<file path="config.mk">
export PLATFORM = asap7
export DESIGN_NAME = rr_dispatch
export DESIGN_NICKNAME = d
export VERILOG_FILES = /design/src/rtl/rr_dispatch.sv
export SDC_FILE = /design/constraint.sdc
export NUM_CORES = 1
export LEC_CHECK = 0
export BUFFER_PORTS_ARGS = -buffer_cell BUFx2_ASAP7_75t_R
export CAP_MARGIN = 5
export CORE_ASPECT_RATIO = 1.25
export CORE_MARGIN = 1.5
export CORE_UTILIZATION = 30
export CORNER = BC
export DETAILED_ROUTE_END_ITERATION = 16
export SKIP_LAST_GASP = 1
export SYNTH_ARGS = -nofsm -noshare
export SYNTH_HDL_FRONTEND = slang
export SYNTH_SLANG_ARGS = --single-unit
</file>
<file path="constraint.sdc">
# times in ps, capacitances in fF
create_clock -name clk -period 740 [get_ports clk]
set_clock_uncertainty 15 [all_clocks]
set_input_delay 74 -clock clk [delete_from_list [all_inputs] [get_ports clk]]
set_output_delay 74 -clock clk [all_outputs]
set_load 1 [all_outputs]
</file>
<file path="src/rtl/rr_dispatch.sv">
// Round-robin 1-to-N dispatcher: one valid/ready stream spread over N ports,
// each port backed by a one-entry output register.
module rr_dispatch #(
  parameter int N = 4,
  parameter int W = 32
) (
  input  logic           clk,
  input  logic           rst_n,
  input  logic [N-1:0]   init_pri,
  input  logic           s_valid,
  output logic           s_ready,
  input  logic [W-1:0]   s_data,
  output logic [N-1:0]   m_valid,
  input  logic [N-1:0]   m_ready,
  output logic [N*W-1:0] m_data
);

  logic [N-1:0]        full_q, full_d;
  logic [N-1:0]        ptr_q, ptr_d;
  logic [N-1:0][W-1:0] data_q, data_d;
  logic [N-1:0]        avail, sel;
  logic [2*N-1:0]      avail2, grant2;
  logic                acc, init_ok;

  // A slot draining this cycle counts as free, so it can be reloaded at once.
  assign avail   = ~full_q | m_ready;
  assign s_ready = |avail;
  assign acc     = s_valid & s_ready;

  // Circular search from the pointer: the borrow of the double-width subtract
  // stops at the first available bit at or above the pointer, wrapping via the upper copy.
  assign avail2 = {avail, avail};
  assign grant2 = avail2 & ~(avail2 - {{N{1'b0}}, ptr_q});
  assign sel    = grant2[N-1:0] | grant2[2*N-1:N];

  assign init_ok = (init_pri != '0) && ((init_pri & (init_pri - 1'b1)) == '0);

  always_comb begin
    full_d = full_q & ~m_ready;
    data_d = data_q;
    ptr_d  = ptr_q;
    if (acc) begin
      full_d = full_d | sel;
      ptr_d  = {sel[N-2:0], sel[N-1]};
      for (int i = 0; i < N; i++) begin
        if (sel[i]) data_d[i] = s_data;
      end
    end
  end

  always_ff @(posedge clk) begin
    if (!rst_n) begin
      full_q <= '0;
      data_q <= '0;
      ptr_q  <= init_ok ? init_pri : {{(N-1){1'b0}}, 1'b1};
    end else begin
      full_q <= full_d;
      data_q <= data_d;
      ptr_q  <= ptr_d;
    end
  end

  assign m_valid = full_q;
  assign m_data  = data_q;

endmodule

</file>
==> run_results.csv, run 1 <==
group,metric,value,unit
cts,clock_sinks,136,
timing,post-route-period-util,51.19,%
grt,grt_pass1_wl,3.479,mm
synth,synth.distinct_cells,32,
die,die_w,18.74,um
timing,setup_viol,0,
routing,route.detailed.drc,0,
finish,diodes,0,
routing,viasPerCell,6.456,
die,die_h,22.67,um
routing,drt_wl_total,2.315,mm
grt,grt_overflow,0,
finish,final_util,36.52,%
place,dp_hpwl,1.604,mm
cts,clk_latency,62,ps
timing,relSlewSlack,22.19,%
power,p_sw,0.1917,mW
finish,final_common_cell,"BUFx2",
timing,period_minus_slack,378.8,ps
cts,cts-resized-gates,0,
synth,synthTopCellsByArea,"DFFHQNx1 (43%), OA21x2 (7.5%), INVx1 (6.7%), AND2x2 (6.4%), AOI21x1 (4.5%)",
finish,nets,935,
critical_path,endpoint_kind,"flip-flop",
run_status,status,"completed",
timing,rsz0062_at_grt,"no",
timing,maxSlewViolCount,0,
critical_path,cp_max_fo,37,
synth,yosysWarningCount,1,
power,power_density,6898,nW/um^2
critical_path,cp.arrival,417,ps
grt,grt_pass1_vias,6140,
routing,wire_per_inst,2.213,um
finish,nFillCells,1491,
synth,ys_seq_area_share,42.69,%
finish,multi_input_area,42.01,um^2
finish,drive_above_1_share,47.01,%
routing,drt_iter0_drc,183,
die,core_area,305.5,um^2
power,combPwrFrac,16.1,%
power,p_leak,72.11,nW
critical_path,worstSetupPathType,"reg -> reg",
routing,num_vias,6753,
power,power.total,0.7695,mW
synth,syn_area,92.89,um^2
routing,m4_length,182,um
power,p_int,0.5777,mW
place,gp_congestion,0.5153,
timing,tightest_slew,249.0,ps
timing,final.setup.tns,0,ps
grt,grt_max_degree,113,
critical_path,regToRegSetupSlack,361,ps
critical_path,start_kind,"flip-flop",
die,dieArea,424.8,um^2
synth,synth.avg_cell_area,0.1235,um^2
flow_run,drv_cap,0,
cts,cts_buffers,17,
synth,ys_ff_latch,136,
finish,area_delta_synth_final,20.09,%
place,portBuffers,175,
routing,ant_nets,0,
synth,synthArstFlopShare,0,%
min_path,min_path_type,"in -> reg",
finish,ff_latch_area,39.66,um^2
die,row_count,72,
cts,clk_pin_slew,12,ps
die,io_pins,176,
cts,htreeDepth,4,
cts,post-cts-setup-buffer-count,0,
cts,clock-root-buffer,"BUFx4",
synth,yosysTopAreaCell,"DFFHQNx1",
die,start_util,30.41,%
routing,wl_m2,949,um
grt,grt_usage,6.601,%
synth,synthCells,752,
critical_path,required,778,ps
power,p_clk_share,42.3,%
synth,synthFlopType,"DFFHQNx1",
cts,ctsHoldBuffers,0,
cts,tritoncts,"done",
timing,timing.fmax,2.640,GHz
routing,wl_m3,1.068,mm
finish,layout_common_cells,"BUFx2 (176), INVx1 (142), DFFHQNx1 (136)",
timing,hold_viol_final,0,
synth,syn-num-nets,796,
synth,yosysTopAreaCellShare,42.69,%
power,seq_power_share,41.6,%
power,p_sw_share,24.91,%
routing,drt_pass1_iterations,3,
power,vdd_drop_max,3406,uV
cts,clock_path_buffers,2,
[cells by family after synthesis]
family	count (synthesis)	synth area share [%]
compound gates	191	22.67
xor+xnor	2	0.3453
fa+ha+maj	1	0.2197
buf+inv	203	12.10
flops	136	42.69
simple gates	219	21.97
[critical path, cell delays in order (launching register included)]
cell and delay (ps):
DFFHQNx1 50, OR3x1 26, INVx1 9, FAx1 28, NAND2x1 18, AO32x1 32, AO21x2 48, BUFx3 56
AND3x1 28, OA21x2 16
[final cells by class]
type / count / area share, %
Sequential cell: 136 / 35.55
Multi-Input combinational cell: 413 / 37.66
Inverter: 142 / 5.568
Clock inverter: 3 / 0.1961
Timing Repair Buffer: 181 / 12.29
Clock buffer: 27 / 4.980
Tap cell: 144 / 3.764
[cells in the mapped netlist (6+ instances only)]
cell and instances:
AND2x2 68, AND3x1 35, AND5x1 33, AO21x1 10, AO21x2 29, AOI21x1 36, BUFx2 45, BUFx3 10
BUFx6f 6, DFFHQNx1 136, INVx1 142, NAND2x1 34, NOR2x1 36, OA211x2 35, OA21x2 68
[state kept, by name, indices dropped and copies added (netlist names)]
| signal | flops |
|---|---|
| m_data | 128 |
| m_valid | 4 |
| ptr_q | 4 |
[power groups by stage]
stage / clock network (mW) / registers [mW] / logic (mW)
2_1_floorplan: 0 / 0.326 / 0.0926
5_1_grt: 0.339 / 0.321 / 0.132
6_report: 0.326 / 0.320 / 0.124
4_1_cts: 0.330 / 0.320 / 0.126
3_5_place_dp: 0 / 0.328 / 0.125
3_3_place_gp: 0 / 0.328 / 0.125
[layer usage]
| metal | share of wire (%) | track usage (%) | up-vias |
|---|---|---|---|
| M7 | 0 | 0 | - |
| M6 | 0 | 0 | 0 |
| M5 | 5.0 | 2.536 | 0 |
| M4 | 7.9 | 2.587 | 121 |
| M3 | 46 | 12.48 | 343 |
| M2 | 41 | 14.77 | 3563 |
| M1 | - | - | 2726 |
[per-stage QoR]
stage	instance area (um^2)	hold slack (ps)	setup WS [ps]	instances
5_1_grt	111.6	11.46	346.2	1046
4_1_cts	111.2	12.95	365.6	1045
3_3_place_gp	105.2	33.87	335.0	1014
2_1_floorplan	92.89	32.86	440.8	752
3_5_place_dp	105.5	34.07	331.3	1015
6_report	111.6	16.01	361.2	1046
[path summary, 6_finish.rpt]
path | start | endpoint | cells after the start
min | init_pri[1] | ptr_q[1]$_DFFE_PP_ | 2
max | m_valid[0]$_SDFF_PN0_ | m_data[27]$_SDFFE_PN0P_ | 9
min reg2reg | m_data[13]$_SDFFE_PN0P_ | m_data[13]$_SDFFE_PN0P_ | 2
max reg2reg | m_valid[0]$_SDFF_PN0_ | m_data[27]$_SDFFE_PN0P_ | 9
Note: power is estimated with default switching activity, not from simulation.
==> run 2: changes to the inputs <==
ABC_AREA = 1   (was unset)
clock period = 320 ps   (was 740 ps; I/O delays follow)
==> run 2 against run 1 <==
Clock-buffer cell count down 3. Sequential share of layout area down 7.2 points. Area after synthesis up 17%. Largest cell class unchanged. Power rose to 2.7 times the previous value. Setup slack worse by 340 ps. Final area up 25%. Non-clock buffer count up 176. Hold slack worse by 13 ps. Via count up 9.9%. First-iteration DRC count down 54%. Wire length up 9.5%. Cell count up 23%. Highest routed layer unchanged.
==> run_results.csv, run 2 <==
group,metric,value,unit
timing,post-route-period-util,94.54,%
synth,synth-simple-area-share,30.70,%
critical_path,cp.arrival,343,ps
synth,yosys-top-cells-count,"INVx1 (152), OAI21x1 (139), DFFHQNx1 (136)",
timing,relSlewSlack,61.05,%
power,p_sw,0.6389,mW
timing,hold_slack,3.322,ps
power,p_sw_share,30.33,%
finish,nets,1159,
finish,layout_common_cells,"BUFx2 (331), INVx1 (150), OAI21x1 (139)",
critical_path,worstSetupPathType,"reg -> reg",
timing,final.setup.tns,0,ps
synth,synthCells,788,
power,p_int,1.467,mW
synth,syn-num-nets,832,
run_status,status,"completed",
timing,rsz0062_at_grt,"no",
cts,cts_buffers,17,
die,die_h,24.27,um
place,gp_congestion,0.5388,
die,start_util,30.41,%
cts,htreeDepth,4,
grt,grt_pass1_wl,4.021,mm
cts,clock_sinks,136,
routing,wl_m2,989,um
synth,yosysWarningCount,1,
cts,clock-root-buffer,"BUFx4",
routing,drt_pass1_iterations,3,
place,dp_hpwl,1.783,mm
die,io_pins,176,
routing,viasPerCell,5.781,
die,dieArea,485.7,um^2
power,combPwrFrac,28.4,%
power,p_leak,90.06,nW
routing,m4_length,190,um
finish,nFillCells,1713,
power,seq_power_share,36.9,%
timing,setup_viol,0,
synth,ys_ff_latch,136,
synth,synth.avg_cell_area,0.1378,um^2
min_path,min_path_type,"in -> reg",
power,p_clk_share,34.7,%
synth,synth_comb_area_leader,"simple AND/OR/NAND/NOR gates",
routing,wire_per_inst,1.974,um
synth,synthTopCellsByArea,"DFFHQNx1 (37%), OAI21x1 (15%), NOR2x2 (14%), INVx1 (6.1%), AND2x4 (5.4%)",
finish,ff_latch_area,39.66,um^2
timing,timing.fmax,3.305,GHz
place,dp_slack,39.42,ps
place,dp_cells,1097,
finish,diodes,0,
routing,wl_m3,1.257,mm
place,portBuffers,175,
cts,clk_pin_slew,12,ps
cts,clock_path_buffers,2,
die,core_area,357.1,um^2
timing,maxSlewViolCount,0,
grt,grt_pass1_vias,7567,
routing,ant_nets,0,
synth,synth_xor_area_share,0.3088,%
synth,yosysTopAreaCell,"DFFHQNx1",
finish,largest_reg_flops,128,
timing,tightest_slew,124.6,ps
synth,synth.distinct_cells,28,
flow_run,drv_cap,0,
die,row_count,78,
timing,finalWorstSetupSlack,17.46,ps
die,die_w,20.02,um
routing,drt_iter0_drc,85,
timing,period_minus_slack,302.5,ps
finish,multi_input_area,55.96,um^2
synth,synthArstFlopShare,0,%
critical_path,required,360,ps
synth,synthFlopType,"DFFHQNx1",
power,power_density,15050,nW/um^2
grt,grt_max_degree,37,
critical_path,endpoint_kind,"flip-flop",
synth,yosysMostFrequentCell,"INVx1",
routing,num_vias,7423,
cts,tritoncts,"done",
synth,synthAdderAreaFrac,0.1880,%
synth,yosysTopAreaCellShare,36.52,%
finish,instances_no_fill,1284,
grt,grt_overflow,0,
synth,syn_area,108.6,um^2
routing,highest_layer,"M5",
finish,drive_above_1_share,50.71,%
grt,grt_usage,6.579,%
finish,final_common_cell,"BUFx2",
power,power.total,2.106,mW
timing,hold_viol_final,0,
critical_path,cp_max_fo,15,
power,vdd_drop_max,4541,uV
cts,clk_latency,62,ps
synth,synth_compound_area_share,20.24,%
routing,drt_wl_total,2.535,mm
routing,route.detailed.drc,0,
critical_path,start_kind,"flip-flop",
synth,ys_seq_area_share,36.52,%
finish,area_delta_synth_final,28.91,%
run 2: repair_timing:
action / CTS / global route
hold buffers: 155 / 0
setup buffers: 0 / 0
endpoints found under the hold margin: 135 / 0
gates resized for setup: 0 / 0
run 2: layout make-up:
class | instances | share of cell area, %
multi-input combinational | 449 | 39.98
sequential | 136 | 28.33
timing repair buffer | 357 | 19.55
inverter | 154 | 4.875
clock buffer | 24 | 3.552
tap | 156 | 3.250
clock inverter | 8 | 0.4583
run 2: logic make-up after synthesis:
| kind of cell | count (synthesis) |
|---|---|
| buffers and inverters | 203 |
| DFF | 136 |
| AOI/OAI and AO/OA | 188 |
| and+or+nand+nor | 258 |
| xor gates and xnor gates | 2 |
| adders and majority gates | 1 |
run 2: worst paths after layout:
path	from	end	slack, ps	cells past startpoint
worst max register to register	m_valid[0]$_SDFF_PN0_	m_data[69]$_SDFFE_PN0P_	17	14
worst max-delay path	m_valid[0]$_SDFF_PN0_	m_data[69]$_SDFFE_PN0P_	17	14
worst min-delay path	s_data[16]	m_data[16]$_SDFFE_PN0P_	3	5
worst min register to register	m_data[60]$_SDFFE_PN0P_	m_data[60]$_SDFFE_PN0P_	28	3
run 2: per-layer routing:
metal | global-route usage, % | vias up
M1 | - | 3049
M6 | 0 | 0
M2 | 13.48 | 3983
M7 | 0 | -
M4 | 2.858 | 97
M3 | 13.59 | 294
M5 | 2.129 | 0
run 2: power by group through the flow:
stage | clock network (mW) | registers (mW) | logic [mW]
after global placement | 0 | 0.797 | 0.554
final | 0.731 | 0.777 | 0.598
after detailed placement | 0 | 0.797 | 0.557
after global routing | 0.765 | 0.780 | 0.630
after CTS | 0.745 | 0.778 | 0.605
after floorplan | 0 | 0.793 | 0.438
run 2: per-stage QoR:
step	util [%]	area [um^2]
after CTS	39.20	140.0
after floorplan	-	108.6
after detailed placement	34.46	123.1
after global placement	34.46	123.1
final	39.20	140.0
after global routing	39.20	140.0
run 2: worst max-delay path, cell delays in order, from the launching register on:
cell and delay [ps]:
DFFHQNx1 45, NOR2x2 19, NAND2x1 15, INVx1 11
FAx1 29, INVx1 14, OAI21x1 14, AO21x1 16
AOI21x1 14, INVx4 26, BUFx3 27, NOR2x2 8
BUFx2 16, NOR2x2 7, BUFx2 13
==> run 3: changes to the inputs <==
clock period = 340 ps   (was 320 ps; I/O delays follow)
==> run 3 against run 2 <==
Clock power is essentially flat. Sequential power fell by 5.9%. Die area unchanged. Clock-buffer cell count is 1 higher. Fmax decreased by 0.17%. Setup slack better by 19 ps. First-iteration DRC count rose by 28%. Hold slack gained 0.30 ps. Register-to-register slack better by 19 ps. Non-clock buffer count fell by 30. Largest power group unchanged. Highest routed layer unchanged.
==> run_results.csv, run 3 (same netlist as run 2, synthesis figures left out) <==
group,metric,value,unit
run_status,status,"completed",
die,die_w,20.02,um
timing,timing.fmax,3.300,GHz
critical_path,required,381,ps
flow_run,drv_cap,0,
place,dp_cells,1093,
grt,grt_max_degree,46,
routing,drt_wl_total,2.516,mm
routing,wire_per_inst,2.008,um
grt,grt_usage,6.467,%
routing,route.detailed.drc,0,
grt,grt_pass1_vias,7258,
finish,drive_above_1_share,49.32,%
cts,clk_latency,63,ps
routing,drt_iter0_drc,109,
cts,tritoncts,"done",
routing,num_vias,7304,
critical_path,endpoint_kind,"flip-flop",
finish,area_delta_synth_final,26.91,%
place,dp_hpwl,1.790,mm
routing,drt_pass1_iterations,4,
timing,hold_slack,3.618,ps
timing,tightest_slew,134.2,ps
cts,clock_sinks,136,
cts,cts_buffers,17,
grt,grt_overflow,0,
critical_path,cp_max_fo,12,
power,power_density,14610,nW/um^2
cts,htreeDepth,4,
die,dieArea,485.7,um^2
die,row_count,78,
power,vdd_drop_max,4028,uV
critical_path,cp.arrival,344,ps
cts,post-cts-setup-buffer-count,0,
routing,ant_nets,0,
finish,layout_common_cells,"BUFx2 (304), INVx1 (150), OAI21x1 (139)",
timing,post-route-period-util,89.13,%
timing,rsz0062_at_grt,"no",
die,io_pins,176,
finish,instances_no_fill,1253,
die,core_area,357.1,um^2
timing,setup_viol,0,
grt,grt_pass1_wl,3.921,mm
finish,nets,1129,
cts,clk_pin_slew,12,ps
critical_path,start_kind,"flip-flop",
finish,largest_reg_flops,128,
critical_path,worstSetupPathType,"reg -> reg",
min_path,min_path_type,"in -> reg",
finish,final_common_cell,"BUFx2",
timing,hold_viol_final,0,
cts,clock_path_buffers,2,
timing,relSlewSlack,58.07,%
timing,final.setup.tns,0,ps
die,die_h,24.27,um
place,gp_congestion,0.5315,
power,p_leak,88.23,nW
die,start_util,30.41,%
timing,maxSlewViolCount,0,
routing,viasPerCell,5.829,
place,portBuffers,175,
timing,period_minus_slack,303.1,ps
cts,clock-root-buffer,"BUFx4",
finish,diodes,0,
run 3: cell types whose count changed in the layout (fill, tap and decap cells not counted), sizes merged:
| cell | previous run | this run |
|---|---|---|
| BUF | 381 | 352 |
| INV | 162 | 160 |
run 3: worst max-delay path, stage by stage (launching register included):
cell	delay (ps)
DFFHQNx1	45
NOR2x2	19
NAND2x1	15
INVx1	10
FAx1	29
INVx1	13
OAI21x1	14
AO21x1	16
AOI21x1	14
INVx4	22
BUFx3	28
NOR2x2	8
BUFx2	16
NOR2x2	7
BUFx2	14
run 3: layout make-up:
| type | count | area (um^2) |
|---|---|---|
| inverters | 154 | 6.823 |
| fillers | 1713 | 219.3 |
| repair buffers | 327 | 24.83 |
| clock buffers | 25 | 5.453 |
| flip-flops and latches | 136 | 39.66 |
| multi-input cells | 449 | 55.96 |
| clock inverters | 6 | 0.5249 |
| well taps | 156 | 4.549 |
run 3: metrics by stage:
step	setup slack, ps	cell area [um^2]	utilization [%]	power, mW
finish	36.94	137.8	38.59	2.013
global route	24.41	137.8	38.59	2.074
CTS	38.91	137.1	38.40	2.028
detailed placement	57.03	122.4	34.28	1.271
global placement	59.53	122.4	34.28	1.269
floorplan	30.92	108.6	-	1.159
run 3: worst paths after layout:
path	startpoint	endpoint	slack, ps	cells after the start
min	s_data[23]	m_data[87]$_SDFFE_PN0P_	4	5
max	m_valid[0]$_SDFF_PN0_	m_data[66]$_SDFFE_PN0P_	37	14
min reg2reg	m_data[50]$_SDFFE_PN0P_	m_data[50]$_SDFFE_PN0P_	29	3
max reg2reg	m_valid[0]$_SDFF_PN0_	m_data[66]$_SDFFE_PN0P_	37	14
run 3: power breakdown:
part / internal, mW / switching, mW
logic: 0.249 / 0.303
registers: 0.701 / 0.0304
clock network: 0.463 / 0.267
total: 1.41 / 0.601
run 3: repair_timing:
action	4_1_cts	5_1_grt
resized for setup	0	0
hold buffers	120	9
hold endpoints to repair	135	9
run 3: metal layers:
| layer | global-route usage [%] | vias up | wire length (um) |
|---|---|---|---|
| M5 | 2.104 | 0 | 99 |
| M6 | 0 | 0 | 0 |
| M3 | 13.43 | 307 | 1236 |
| M4 | 2.731 | 98 | 192 |
| M1 | - | 2987 | - |
| M7 | 0 | - | 0 |
| M2 | 13.23 | 3912 | 987 |
